<file path="src/rtl/multi_timer.sv">
// multi_timer: memory-mapped multi-channel interval timer.
// NUM_CH channels share one prescaler that produces a one-cycle tick every
// CLK_RATE clocks. Each channel has CNT, LIM and CTL registers at
// BASE_ADDR + 16*c (+0, +4, +8; +12 reserved). STATUS sits at
// BASE_ADDR + 16*NUM_CH and holds the READY bits of all channels.
// Ports:
//   clk      - system clock, rising edge
//   rst      - asynchronous active-low reset
//   abus     - byte address from processor (word aligned accesses)
//   dbus_in  - write data
//   wren     - 1 = write at abus, 0 = read
//   dbus_out - combinational read data (0 on writes, unmapped, reset)
//   irq      - registered OR over channels of READY & IE
module multi_timer #(
    parameter logic [31:0] BASE_ADDR = 32'hF0000020,
    parameter int          NUM_CH    = 4,
    parameter int          CNT_W     = 32,
    parameter logic [31:0] CLK_RATE  = 32'd10000
) (
    input  logic        clk,
    input  logic        rst,
    input  logic [31:0] abus,
    input  logic [31:0] dbus_in,
    input  logic        wren,
    output logic [31:0] dbus_out,
    output logic        irq
);

    localparam int              PW      = (CLK_RATE > 32'd1) ? $clog2(CLK_RATE) : 1;
    localparam logic [PW-1:0]   P_LAST  = PW'(CLK_RATE - 32'd1);
    localparam logic [31:0]     CH_SPAN = 32'(16 * NUM_CH);

    // CTL word layout: IE[8], ONESHOT[5], EN[4], OVERRUN[2], READY[0].
    function automatic logic [31:0] ctl_word(input logic ie, input logic os,
                                             input logic en, input logic ovr,
                                             input logic rdy);
        return {23'd0, ie, 2'b00, os, en, 1'b0, ovr, 1'b0, rdy};
    endfunction

    logic [PW-1:0]     pcnt_r;
    logic              tick_s;
    logic [31:0]       off_s;
    logic              hit_s;
    logic              stat_s;
    logic [2:0]        ch_s;
    logic [1:0]        reg_s;

    logic [CNT_W-1:0]  cnt_r [NUM_CH];
    logic [CNT_W-1:0]  cnt_n [NUM_CH];
    logic [CNT_W-1:0]  lim_r [NUM_CH];
    logic [CNT_W-1:0]  lim_n [NUM_CH];
    logic [NUM_CH-1:0] en_r, en_n, os_r, os_n, ie_r, ie_n;
    logic [NUM_CH-1:0] rdy_r, rdy_n, ovr_r, ovr_n;
    logic [NUM_CH-1:0] sel_s, exp_s;
    logic [31:0]       rd_s;
    logic              irq_r;

    assign tick_s = (pcnt_r == P_LAST);

    // Address decode relative to channel 0; misaligned addresses are unmapped.
    assign off_s  = abus - BASE_ADDR;
    assign hit_s  = (off_s < CH_SPAN) && (off_s[1:0] == 2'b00);
    assign stat_s = (off_s == CH_SPAN);
    assign ch_s   = off_s[6:4];
    assign reg_s  = off_s[3:2];

    // Shared prescaler, free-running independent of channel enables.
    always_ff @(posedge clk or negedge rst) begin
        if (!rst) begin
            pcnt_r <= '0;
        end else if (tick_s) begin
            pcnt_r <= '0;
        end else begin
            pcnt_r <= pcnt_r + PW'(1);
        end
    end

    // Per-channel write select and expire detection (from pre-write state).
    always_comb begin
        sel_s = '0;
        exp_s = '0;
        for (int c = 0; c < NUM_CH; c++) begin
            sel_s[c] = wren && hit_s && (ch_s == 3'(c));
            exp_s[c] = tick_s && en_r[c] && (lim_r[c] != '0) &&
                       (cnt_r[c] >= (lim_r[c] - CNT_W'(1)));
        end
    end

    // Next-state per channel. A CNT write beats the tick; an expire beats
    // a concurrent READY clear, and OVERRUN looks at READY before the write.
    always_comb begin
        cnt_n = cnt_r;
        lim_n = lim_r;
        en_n  = en_r;
        os_n  = os_r;
        ie_n  = ie_r;
        rdy_n = rdy_r;
        ovr_n = ovr_r;
        for (int c = 0; c < NUM_CH; c++) begin
            if (sel_s[c] && (reg_s == 2'd0)) begin
                cnt_n[c] = dbus_in[CNT_W-1:0];
            end else if (exp_s[c]) begin
                cnt_n[c] = '0;
            end else if (tick_s && en_r[c]) begin
                cnt_n[c] = cnt_r[c] + CNT_W'(1);
            end else begin
                cnt_n[c] = cnt_r[c];
            end

            if (sel_s[c] && (reg_s == 2'd1)) begin
                lim_n[c] = dbus_in[CNT_W-1:0];
            end else begin
                lim_n[c] = lim_r[c];
            end

            if (sel_s[c] && (reg_s == 2'd2)) begin
                os_n[c] = dbus_in[5];
                ie_n[c] = dbus_in[8];
            end else begin
                os_n[c] = os_r[c];
                ie_n[c] = ie_r[c];
            end

            if (exp_s[c] && os_r[c]) begin
                en_n[c] = 1'b0;
            end else if (sel_s[c] && (reg_s == 2'd2)) begin
                en_n[c] = dbus_in[4];
            end else begin
                en_n[c] = en_r[c];
            end

            if (exp_s[c]) begin
                rdy_n[c] = 1'b1;
            end else if (sel_s[c] && (reg_s == 2'd2) && !dbus_in[0]) begin
                rdy_n[c] = 1'b0;
            end else begin
                rdy_n[c] = rdy_r[c];
            end

            if (exp_s[c] && rdy_r[c]) begin
                ovr_n[c] = 1'b1;
            end else if (sel_s[c] && (reg_s == 2'd2) && !dbus_in[2]) begin
                ovr_n[c] = 1'b0;
            end else begin
                ovr_n[c] = ovr_r[c];
            end
        end
    end

    // Channel state and interrupt registers; irq follows next-state flags.
    always_ff @(posedge clk or negedge rst) begin
        if (!rst) begin
            for (int c = 0; c < NUM_CH; c++) begin
                cnt_r[c] <= '0;
                lim_r[c] <= '0;
            end
            en_r  <= '0;
            os_r  <= '0;
            ie_r  <= '0;
            rdy_r <= '0;
            ovr_r <= '0;
            irq_r <= 1'b0;
        end else begin
            cnt_r <= cnt_n;
            lim_r <= lim_n;
            en_r  <= en_n;
            os_r  <= os_n;
            ie_r  <= ie_n;
            rdy_r <= rdy_n;
            ovr_r <= ovr_n;
            irq_r <= |(rdy_n & ie_n);
        end
    end

    // Read mux: OR of per-channel contributions keeps the decode latch-free.
    always_comb begin
        rd_s = 32'h0;
        if (rst && !wren && hit_s) begin
            for (int c = 0; c < NUM_CH; c++) begin
                case (reg_s)
                    2'd0:    rd_s = rd_s | ((ch_s == 3'(c)) ? 32'(cnt_r[c]) : 32'h0);
                    2'd1:    rd_s = rd_s | ((ch_s == 3'(c)) ? 32'(lim_r[c]) : 32'h0);
                    2'd2:    rd_s = rd_s | ((ch_s == 3'(c)) ?
                                ctl_word(ie_r[c], os_r[c], en_r[c], ovr_r[c], rdy_r[c]) : 32'h0);
                    default: rd_s = rd_s;
                endcase
            end
        end else if (rst && !wren && stat_s) begin
            rd_s = 32'(rdy_r);
        end else begin
            rd_s = 32'h0;
        end
    end

    assign dbus_out = rd_s;
    assign irq      = irq_r;

endmodule

</file>
<file path="config.mk">
export PLATFORM = ihp-sg13g2
export DESIGN_NAME = multi_timer
export DESIGN_NICKNAME = d
export VERILOG_FILES = /design/src/rtl/multi_timer.sv
export SDC_FILE = /design/constraint.sdc
export NUM_CORES = 1
export LEC_CHECK = 0
export ABC_AREA = 1
export BUFFER_PORTS_ARGS = -buffer_cell sg13g2_buf_2
export CORE_ASPECT_RATIO = 1.4
export CORE_MARGIN = 25
export CORE_UTILIZATION = 25
export CTS_BUF_LIST = sg13g2_buf_8
export DETAILED_ROUTE_END_ITERATION = 8
export MAX_ROUTING_LAYER = Metal4
export PLACE_DENSITY = 0.39
export REMOVE_ABC_BUFFERS = 1
export SYNTH_ARGS = -nofsm -noshare
export SYNTH_HDL_FRONTEND = slang
export SYNTH_SLANG_ARGS = --single-unit
export TNS_END_PERCENT = 5
</file>
<file path="constraint.sdc">
create_clock -name clk -period 3.95 [get_ports clk]
set_clock_uncertainty 0.15 [all_clocks]
set_input_delay 0.1975 -clock clk [delete_from_list [all_inputs] [get_ports clk]]
set_output_delay 0.1975 -clock clk [all_outputs]
set_load 0.005 [all_outputs]
</file>
==> reports/qor.txt, run 1 <==
Commonest non-fill, non-tap cell in the layout: nand2_1
Gr usage total: 0.105
# IOs: 100
Reg2reg end: cnt_r[125]
Crit end category: register
Root Driver: buf_8
Int Pwr: 0.00493 W
Largest family of logic cells by synthesized area: simple AND/OR/NAND/NOR gates
Vias per inst: 6.28
Slew HR: 0.648
Sw frac: 0.174
Worst Path Required: 4.00 ns
Largest net degree at the start of global routing: 9
Mapped cell area: 39600 um^2
Gr ovfl total: 0
Startpoint Class: register
Synth cell types: 38
Global-route wire length before repair: 170 mm
Core Box Area: 157000 um^2
Count of state elements after synthesis: 291
First-pass DRT Iterations: 5
MaxCap Viol Count: 0
Fraction of layout cells with a size suffix above 1: 0.118
Wirelength per Cell: 35.5 um
Simple-gate share of the synthesized area: 0.296
Clock transition at path regs: 0.04 ns
Setup-failing EPs final: 0
Post-Place Setup Slack: -0.0170 ns
Cells after Synth: 3164
Crit path time final: 3.76 ns
NetSw: 0.00104 W
Pins over their fanout limit: 0
Setup slack after layout: 0.189 ns
Gate power share: 0.038
Util after Layout: 0.265
CP arrival: 3.81 ns
Num rows: 124
Main synth FF type: dfrbpq_1
Hold slack final: 0.0963 ns
Average cell area after synthesis: 12.5 um^2
Htree depth: 3
WL final: 120 mm
Mux contribution to synthesized area: 0
CTS sink cnt: 291
Fmax: 0.266 GHz
Fin. max-slew vios: 0
Leakage: 7330 nW
Max clock buf depth: 3
YS warnings: 1
Worst vdd ir: 8.43 mV
Diode count: 0
CTS buffer count: 46
Count of input and output buffers: 99
Crit path kind: register to register
TNS Setup: 0 ns
Reg-to-reg slack, setup: 0.19 ns
Period utilization: 0.952
Slowest cell on the critical path: dfrbpq_2
Initial DRC count: 1221
Outcome: completed
Drt drc: 0
R2R depth: 34
Pwr dens: 143 nW/um^2
Compound-gate portion of the synthesized area: 0.165
Routed Antenna Nets: 0
CTS tree: done
Most frequent cells in the layout: nand2_1 (692), inv_1 (299), dfrbpq_1 (288)
Sequential share of power: 0.661
Die area: 201000 um^2
RSZ-0062 raised after global routing: yes
RD Place Congestion: 0.624
Initial core utilization: 0.252
Endpoints failing hold: 0
Initial antenna violation count: 2
Clock power frac: 0.301
Slew @ Worst Pin: 0.883 ns
Post-synthesis xor/xnor area fraction: 0.0454
Tap cells: 0
CP Max Fanout: 5
Die Span Y: 521 um
Synthesis-to-layout area growth: 5.37%
Vias in the first global route: 21500
Clock latency on the worst-skew pair: 0.34 ns
Hold Path Class: primary input to asynchronous set/reset pin
DP HPWL: 97.4 mm
Largest stage delay, worst path: 0.20 ns
Register area share after synthesis: 0.360
Worst r2r src: lim_r[96]
Total Nets Final: 3437
Vias: 21200
Die width: 387 um
==> cell families (layout without fill, tap and decap cells) <==
| group | count (synthesis) | count (layout) |
|---|---|---|
| compound gates | 674 | 674 |
| flops | 291 | 291 |
| simple gates | 1435 | 1435 |
| xor+xnor | 124 | 124 |
| buf+inv | 640 | 849 |
==> per-stage QoR <==
stage / area, um^2 / cells / power (W)
final: 41800 / 3373 / 0.00598
after global routing: 41800 / 3373 / 0.00614
after CTS: 41400 / 3351 / 0.00601
after detailed placement: 39700 / 3268 / 0.00421
after global placement: 39700 / 3268 / 0.00421
after floorplan: 36200 / 2849 / 0.00405
==> Yosys cell counts (21+ instances only) <==
library cell,n,area (um^2)
a21oi_1,191,1730
buf_8,51,1200
buf_4,24,348
inv_1,299,1630
dfrbpq_1,291,14300
buf_1,206,1500
nor2b_1,58,526
nor2_2,49,533
o21ai_1,284,2580
nor3_1,58,526
nand4_1,31,337
nor2_1,249,1810
nand3_1,134,1220
xnor2_1,105,1520
inv_2,21,152
nand2_2,55,599
nand2b_1,37,336
a22oi_1,175,1900
nand2_1,707,5130
buf_2,29,263
==> layer usage <==
layer   up-vias  routed length, um  global-route usage
Metal5        -                  0                   -
Metal4        0               4490             0.00382
Metal3      391              48000               0.110
Metal2     9940              67100               0.199
Metal1    10900                  -                   -
==> worst max path at each step <==
stage | from | endpoint | slack [ns] | cells after the start
after floorplan | abus[2] | lim_r[100] | -1.48 | 6
final | lim_r[96] | cnt_r[125] | 0.19 | 34
after detailed placement | lim_r[96] | cnt_r[123] | -0.02 | 32
after global routing | lim_r[96] | cnt_r[110] | -0.25 | 33
after global placement | lim_r[96] | cnt_r[125] | -0.03 | 32
after CTS | lim_r[96] | cnt_r[106] | 0.03 | 32
==> cell type report <==
class	instances	area [um^2]
Clock buffer	49	1160
Clock inverter	2	16.3
Fill cell	11200	116000
Inverter	325	1840
Multi-Input combinational cell	2233	20200
Sequential cell	291	14300
Timing Repair Buffer	473	4310
==> power by group through the flow <==
stage | Combinational (W) | Sequential, W | Clock [W]
6_report | 0.000225 | 0.00395 | 0.00180
2_1_floorplan | 0.0000501 | 0.00400 | 0
4_1_cts | 0.000231 | 0.00395 | 0.00182
3_5_place_dp | 0.000210 | 0.00400 | 0
3_3_place_gp | 0.000213 | 0.00400 | 0
5_1_grt | 0.000250 | 0.00395 | 0.00194
==> worst max-delay path: cells and delay by family, from the launching register on <==
family | cells | cell delay (ns)
AND/OR/NAND/NOR | 24 | 2.32
AO/OA/AOI/OAI | 1 | 0.06
buffers and inverters | 9 | 0.93
flip-flops | 1 | 0.20
==> registers in the layout, indices dropped and copies added (netlist names) <==
register	flops
irq	1
pcnt_r	14
rdy_r	4
os_r	4
en_r	4
ovr_r	4
cnt_r	128
lim_r	128
ie_r	4
==> timing repair <==
action / in CTS / in global routing
setup endpoints to repair: 21 / 137
hold buffers: 32 / 0
endpoints found under the hold margin: 132 / 0
pin swaps: 0 / 25
setup buffers: 0 / 22
resized for setup: 3 / 46
cloned: 0 / 0
(Power assumes the default switching activity.)
==> run 2: changes to the inputs <==
ABC_AREA = unset   (was 1)
CORE_UTILIZATION = 50   (was 25)
PLACE_DENSITY = 0.67   (was 0.39)
==> run 2 against run 1 <==
Sequential share of layout area shrank 1.9 points. Fmax grew 6.5%. Wire length shrank 3.3%. Setup slack gained 0.23 ns. Combinational power grew 13%. Worst hold slack lost 0.057 ns. Via count grew 20%. Synthesized area grew 10%. Synthesized cell count grew 6.3%. Sequential cell count is the same. Sequential power shrank 3%.
==> reports/qor.txt, run 2 <==
Fin. max-slew vios: 0 (unchanged)
Post-Place Setup Slack: 0.476 ns (+0.493 ns)
Most common cell in the netlist: buf_1
Mapped cell area: 43600 um^2 (+10%)
Clock transition at path regs: 0.04 ns (about the same)
TNS Setup: 0 ns (unchanged)
Die area: 120000 um^2 (-41%)
RD Place Congestion: 0.739 (+19%)
Synth top area share: 0.327 (-0.0331)
Slew @ Worst Pin: 0.605 ns (-0.278 ns)
Largest regs: cnt_r: 128 flops, lim_r: 128 flops, pcnt_r: 14 flops
Root Driver: buf_8
Routed Antenna Nets: 0 (unchanged)
Largest area contributor in the synthesized netlist: dfrbpq_1
CTS resizes: 0 (-3)
Total Nets Final: 3414 (-0.67%)
Largest net degree at the start of global routing: 9 (unchanged)
Global-route wire length before repair: 170 mm (-0.14%)
Fmax: 0.283 GHz (+6.5%)
Register area share after synthesis: 0.327 (-0.0331)
Count of input and output buffers: 99 (unchanged)
Synthesis-to-layout area growth: 1.39%
Fraction of layout cells with a size suffix above 1: 0.0603 (-0.0577)
Wirelength per Cell: 34.5 um (-2.6%)
Crit path time final: 3.53 ns (-0.228 ns)
Pins over their fanout limit: 0 (unchanged)
Average cell area after synthesis: 13.0 um^2 (+3.6%)
Drt drc: 0 (unchanged)
Die width: 300 um (-22%)
Worst Path Required: 3.98 ns (-0.02 ns)
Critical path cell sequence: nor4_1 > nand2_1 > nor2_1 > nand4_1 > buf_1 > nor3_1 > nand2b_1 > nand4_1 > a21oi_1 > nand4_1 > nand2_1 > buf_2 > buf_1 > nor3_1 > nor3_1 > a21oi_1
Post-CTS Setup Inserts: 0 (unchanged)
CTS tree: done
Overall power: 0.00583 W (-2.5%)
Synth cell types: 37 (-2.6%)
YS warnings: 1 (unchanged)
Initial DRC count: 2493 (+100%)
First-pass DRT Iterations: 5 (unchanged)
Gr ovfl total: 0 (unchanged)
Multi-input logic area: 24300 um^2 (+20%)
Largest stage delay, worst path: 0.37 ns (+0.17 ns)
Most frequent cells in the layout: o21ai_1 (386), nand2_1 (348), buf_1 (305)
RSZ-0062 raised after global routing: no
Cells after Synth: 3363 (+6.3%)
Hold slack final: 0.0398 ns (-0.0565 ns)
Vias per inst: 7.60 (+21%)
Diode count: 0 (unchanged)
Die Span Y: 400 um (-23%)
Leakage: 2850 nW (-61%)
Core Box Area: 86600 um^2 (-45%)
Worst vdd ir: 8.30 mV (-1.4%)
CTS buffer count: 46 (unchanged)
CTS sink cnt: 291 (unchanged)
Endpoints failing hold: 0 (unchanged)
Period utilization: 0.894 (-0.0577)
Count of state elements after synthesis: 291 (unchanged)
Initial antenna violation count: 0 (-2)
Hold_buf cts: 31 (-3.1%)
Pwr dens: 132 nW/um^2 (-8.0%)
Crit end category: register
Initial core utilization: 0.504 (+0.252)
Main synth FF type: dfrbpq_1
Startpoint Class: register
Setup slack after layout: 0.417 ns (+0.228 ns)
MaxCap Viol Count: 0 (unchanged)
Max clock buf depth: 3 (unchanged)
Clock latency on the worst-skew pair: 0.32 ns (-0.02 ns)
# IOs: 100 (unchanged)
CP arrival: 3.56 ns (-0.25 ns)
Crit path kind: register to register
Htree depth: 3 (unchanged)
Tap cells: 0 (unchanged)
Outcome: completed
Gr usage total: 0.169 (+0.0647)
Commonest non-fill, non-tap cell in the layout: o21ai_1
Reg area: 14300 um^2 (about the same)
DP HPWL: 94.5 mm (-3.0%)
Synth cell count leaders: buf_1 (399), o21ai_1 (386), nand2_1 (348), dfrbpq_1 (291), a21oi_1 (225)
Util after Layout: 0.511 (+0.246)
Vias in the first global route: 22900 (+6.4%)
CP Max Fanout: 8 (+3)
Slew HR: 0.759 (+0.111)
Num rows: 92 (-26%)
Slowest cell on the critical path: nor4_1
WL final: 116 mm (-3.3%)
Fill cells: 5128 (-54%)
Area contributors post-synth: dfrbpq_1 (33%), o21ai_1 (8.0%), buf_1 (6.6%), nand2_1 (5.8%), a21oi_1 (4.7%)
Vias: 25500 (+20%)
Hold Path Class: primary input to register
Setup-failing EPs final: 0 (unchanged)
-- run 2: cell types whose count changed in the layout (fill, tap and decap cells not counted), moves of 57 or more --
cell,delta
nor4_1,+74
nor3_1,+107
nor2_1,-62
nor2_2,-57
nand2_1,-344
o21ai_1,+102
inv_1,-140
-- run 2: where the power goes --
| group | switching, W | internal [W] | total (W) |
|---|---|---|---|
| logic | 0.000173 | 0.0000818 | 0.000255 |
| clock network | 0.000804 | 0.000918 | 0.00172 |
| registers | 0.0000000115 | 0.00385 | 0.00385 |
| total | 0.000977 | 0.00485 | 0.00583 |
-- run 2: final timing paths --
check	end	startpoint	cells after the start	slack, ns
hold reg to reg	pcnt_r[2]	pcnt_r[2]	1	0.13
setup / recovery	cnt_r[32]	lim_r[34]	16	0.42
hold / removal	rdy_r[0]	dbus_in[0]	3	0.04
setup reg to reg	cnt_r[32]	lim_r[34]	16	0.42
max in group asynchronous	cnt_r[89]	rst	8	1.76
min in group asynchronous	cnt_r[99]	rst	2	0.34
-- run 2: area by class of cell --
class / instances / area share
multi-input cells: 2409 / 0.549
flip-flops and latches: 291 / 0.322
clock inverters: 2 / 0.000369
repair buffers: 441 / 0.0831
clock buffers: 49 / 0.0261
inverters: 158 / 0.0194
-- run 2: logic make-up after synthesis --
kind of cell	Yosys count	synth area share
compound gates	851	0.194
xor+xnor	136	0.0452
buf+inv	663	0.117
flops	291	0.327
mux	60	0.0295
simple gates	1362	0.288
-- run 2: worst max-delay path: cells and delay by family, from the launching register on --
kind | cells | cell delay (ns)
DFF | 1 | 0.23
AOI/OAI and AO/OA | 2 | 0.20
buffers and inverters | 3 | 0.57
and+or+nand+nor | 11 | 2.26
-- run 2: layer usage --
layer   track usage  up-vias  routed length [um]
Metal1            -    11800                   -
Metal2        0.327    12000               57200
Metal3        0.163     1607               44500
Metal4       0.0194        0               14000
Metal5            -        -                   0
-- run 2: through the flow --
stage | std cells | instance area [um^2]
3_5_place_dp | 3268 | 42600
2_1_floorplan | 2858 | 39400
4_1_cts | 3350 | 44200
3_3_place_gp | 3268 | 42600
5_1_grt | 3350 | 44200
6_report | 3350 | 44200
==> run 3: changes to the inputs <==
--- a/config.mk
+++ b/config.mk
@@ -10,5 +10,4 @@
 export CORE_MARGIN = 25
 export CORE_UTILIZATION = 50
-export CTS_BUF_LIST = sg13g2_buf_8
 export DETAILED_ROUTE_END_ITERATION = 8
 export MAX_ROUTING_LAYER = Metal4
--- a/constraint.sdc
+++ b/constraint.sdc
@@ -3,3 +3,3 @@
 set_input_delay 0.1975 -clock clk [delete_from_list [all_inputs] [get_ports clk]]
 set_output_delay 0.1975 -clock clk [all_outputs]
-set_load 0.005 [all_outputs]
+set_load 0.1 [all_outputs]
==> run 3 against run 2 <==
Non-clock buffer count decreased by 3. Sequential share of layout area decreased by 0.74 points. Global-route usage about the same. Critical path type unchanged. Largest power group unchanged. First-iteration DRC count increased by 1.6%.
==> reports/qor.txt, run 3 (synthesis gave the netlist of run 2 again) <==
CP Max Fanout: 8 (unchanged)
Fmax: 0.289 GHz (+2.0%)
Commonest non-fill, non-tap cell in the layout: o21ai_1
CTS buffer count: 46 (unchanged)
WL final: 116 mm (+0.44%)
Crit end category: register
Critical path cell sequence: nor4_2 > nand3_1 > nor4_2 > and4_1 > nand4_1 > o21ai_1 > and2_2 > a22oi_1 > nor4_2 > and2_1 > a221oi_1 > buf_1 > buf_1 > o21ai_1 > nand2_2
Slowest cell on the critical path: nor4_2
Hold Path Class: primary input to register
Largest net degree at the start of global routing: 9 (unchanged)
Vias in the first global route: 22800 (-0.52%)
Post-route cell area: 45300 um^2 (+2.4%)
Htree depth: 3 (unchanged)
Drt drc: 0 (unchanged)
Min-Delay Path Depth: 2 (-1)
Max clock buf depth: 3 (unchanged)
Vias per inst: 7.57 (-0.40%)
Pins over their fanout limit: 0 (unchanged)
Synthesis-to-layout area growth: 3.78%
First-pass DRT Iterations: 5 (unchanged)
Global-route wire length before repair: 170 mm (-0.28%)
Root Driver: buf_16
Util after Layout: 0.523 (+0.0120)
CTS sink cnt: 291 (unchanged)
Gr ovfl total: 0 (unchanged)
Slew HR: 0.798 (+0.0398)
Worst vdd ir: 4.04 mV (-51%)
MaxCap Viol Count: 0 (unchanged)
Gr usage total: 0.169 (-0.000306)
Most frequent cells in the layout: o21ai_1 (386), nand2_1 (348), buf_1 (304)
Count of input and output buffers: 99 (unchanged)
Vias: 25300 (-0.52%)
Period utilization: 0.877 (-0.0175)
Hold_buf cts: 28 (-9.7%)
Die Span Y: 400 um (unchanged)
Core Box Area: 86600 um^2 (unchanged)
CTS resizes: 0 (unchanged)
Fin. max-slew vios: 0 (unchanged)
Setup-failing EPs final: 0 (unchanged)
Pwr dens: 153 nW/um^2 (+16%)
Num rows: 92 (unchanged)
Clock transition at path regs: 0.02 ns (-0.02 ns)
Initial core utilization: 0.504 (unchanged)
Post-CTS Setup Inserts: 0 (unchanged)
Endpoints failing hold: 0 (unchanged)
Worst Path Required: 3.96 ns (-0.02 ns)
# IOs: 100 (unchanged)
Worst Path Buf+Inv: 2 (-1)
Routed Antenna Nets: 0 (unchanged)
Die area: 120000 um^2 (unchanged)
Tap cells: 0 (unchanged)
Total Nets Final: 3411 (-0.088%)
Largest regs: cnt_r: 128 flops, lim_r: 128 flops, pcnt_r: 14 flops
DP HPWL: 94.9 mm (+0.46%)
Startpoint Class: register
Initial antenna violation count: 0 (unchanged)
Outcome: completed
Crit. Startpoint: lim_r[99]
Leakage: 2830 nW (-0.84%)
Crit path max-delay family: simple AND/OR/NAND/NOR gates
Wirelength per Cell: 34.7 um (+0.56%)
Crit path kind: register to register
Critical path depth: 15 (-1)
Hold path startpoint: dbus_in[24]
Fraction of layout cells with a size suffix above 1: 0.0607 (+0.000371)
CTS tree: done
R2R depth: 15 (-1)
CP most frequent cell: nor4_2
Worst r2r src: lim_r[99]
RSZ-0062 raised after global routing: no
Post-DP Area: 42600 um^2 (about the same)
CP arrival: 3.47 ns (-0.09 ns)
Fill cells: 5028 (-2.0%)
Slew @ Worst Pin: 0.506 ns (-0.0998 ns)
Crit path time final: 3.46 ns (-0.0692 ns)
Die width: 300 um (unchanged)
Clock latency on the worst-skew pair: 0.27 ns (-0.05 ns)
Diode count: 0 (unchanged)
Largest stage delay, worst path: 0.32 ns (-0.05 ns)
Initial DRC count: 2533 (+1.6%)
TNS Setup: 0 ns (unchanged)
RD Place Congestion: 0.749 (+1.3%)
[run 3: cell types whose count changed in the layout (fill, tap and decap cells not counted), sizes merged]
cell and delta:
buf +1, dlygate4sd3 -3, inv -2
[run 3: final cells by class]
class                   instances  area (um^2)  share of cell area
inverters                     158          860              0.0190
multi-input cells            2409        24300               0.536
clock buffers                  50         2270              0.0501
repair buffers                438         3630              0.0800
flip-flops and latches        291        14300               0.315
[run 3: routing by layer]
layer	part of all wire	track usage	routed length, um	vias up
Metal1	-	-	-	11800
Metal2	0.49	0.323	56800	11900
Metal3	0.39	0.164	44800	1600
Metal4	0.13	0.0218	14600	0
Metal5	0	-	0	-
[run 3: path summary, 6_finish.rpt]
path	slack [ns]	end
worst min-delay path	0.03	cnt_r[56]
max in group asynchronous	1.37	cnt_r[94]
min in group asynchronous	0.38	cnt_r[97]
worst max-delay path	0.49	cnt_r[98]
worst max register to register	0.49	cnt_r[98]
worst min register to register	0.13	pcnt_r[3]
[run 3: stage by stage]
stage               worst slack (ns)  power, W  hold slack (ns)  cells
detailed placement             0.524   0.00412            0.127   3268
global placement               0.661   0.00412            0.120   3268
floorplan                      0.453   0.00397            0.109   2858
finish                         0.486   0.00691           0.0337   3346
global route                   0.223   0.00703         0.000911   3346
CTS                            0.507   0.00691          0.00634   3346
[run 3: report_power, final]
part           internal (W)  switching [W]
Combinational     0.0000800       0.000171
Sequential          0.00386   0.0000000114
Clock               0.00184       0.000956
Total               0.00578        0.00113
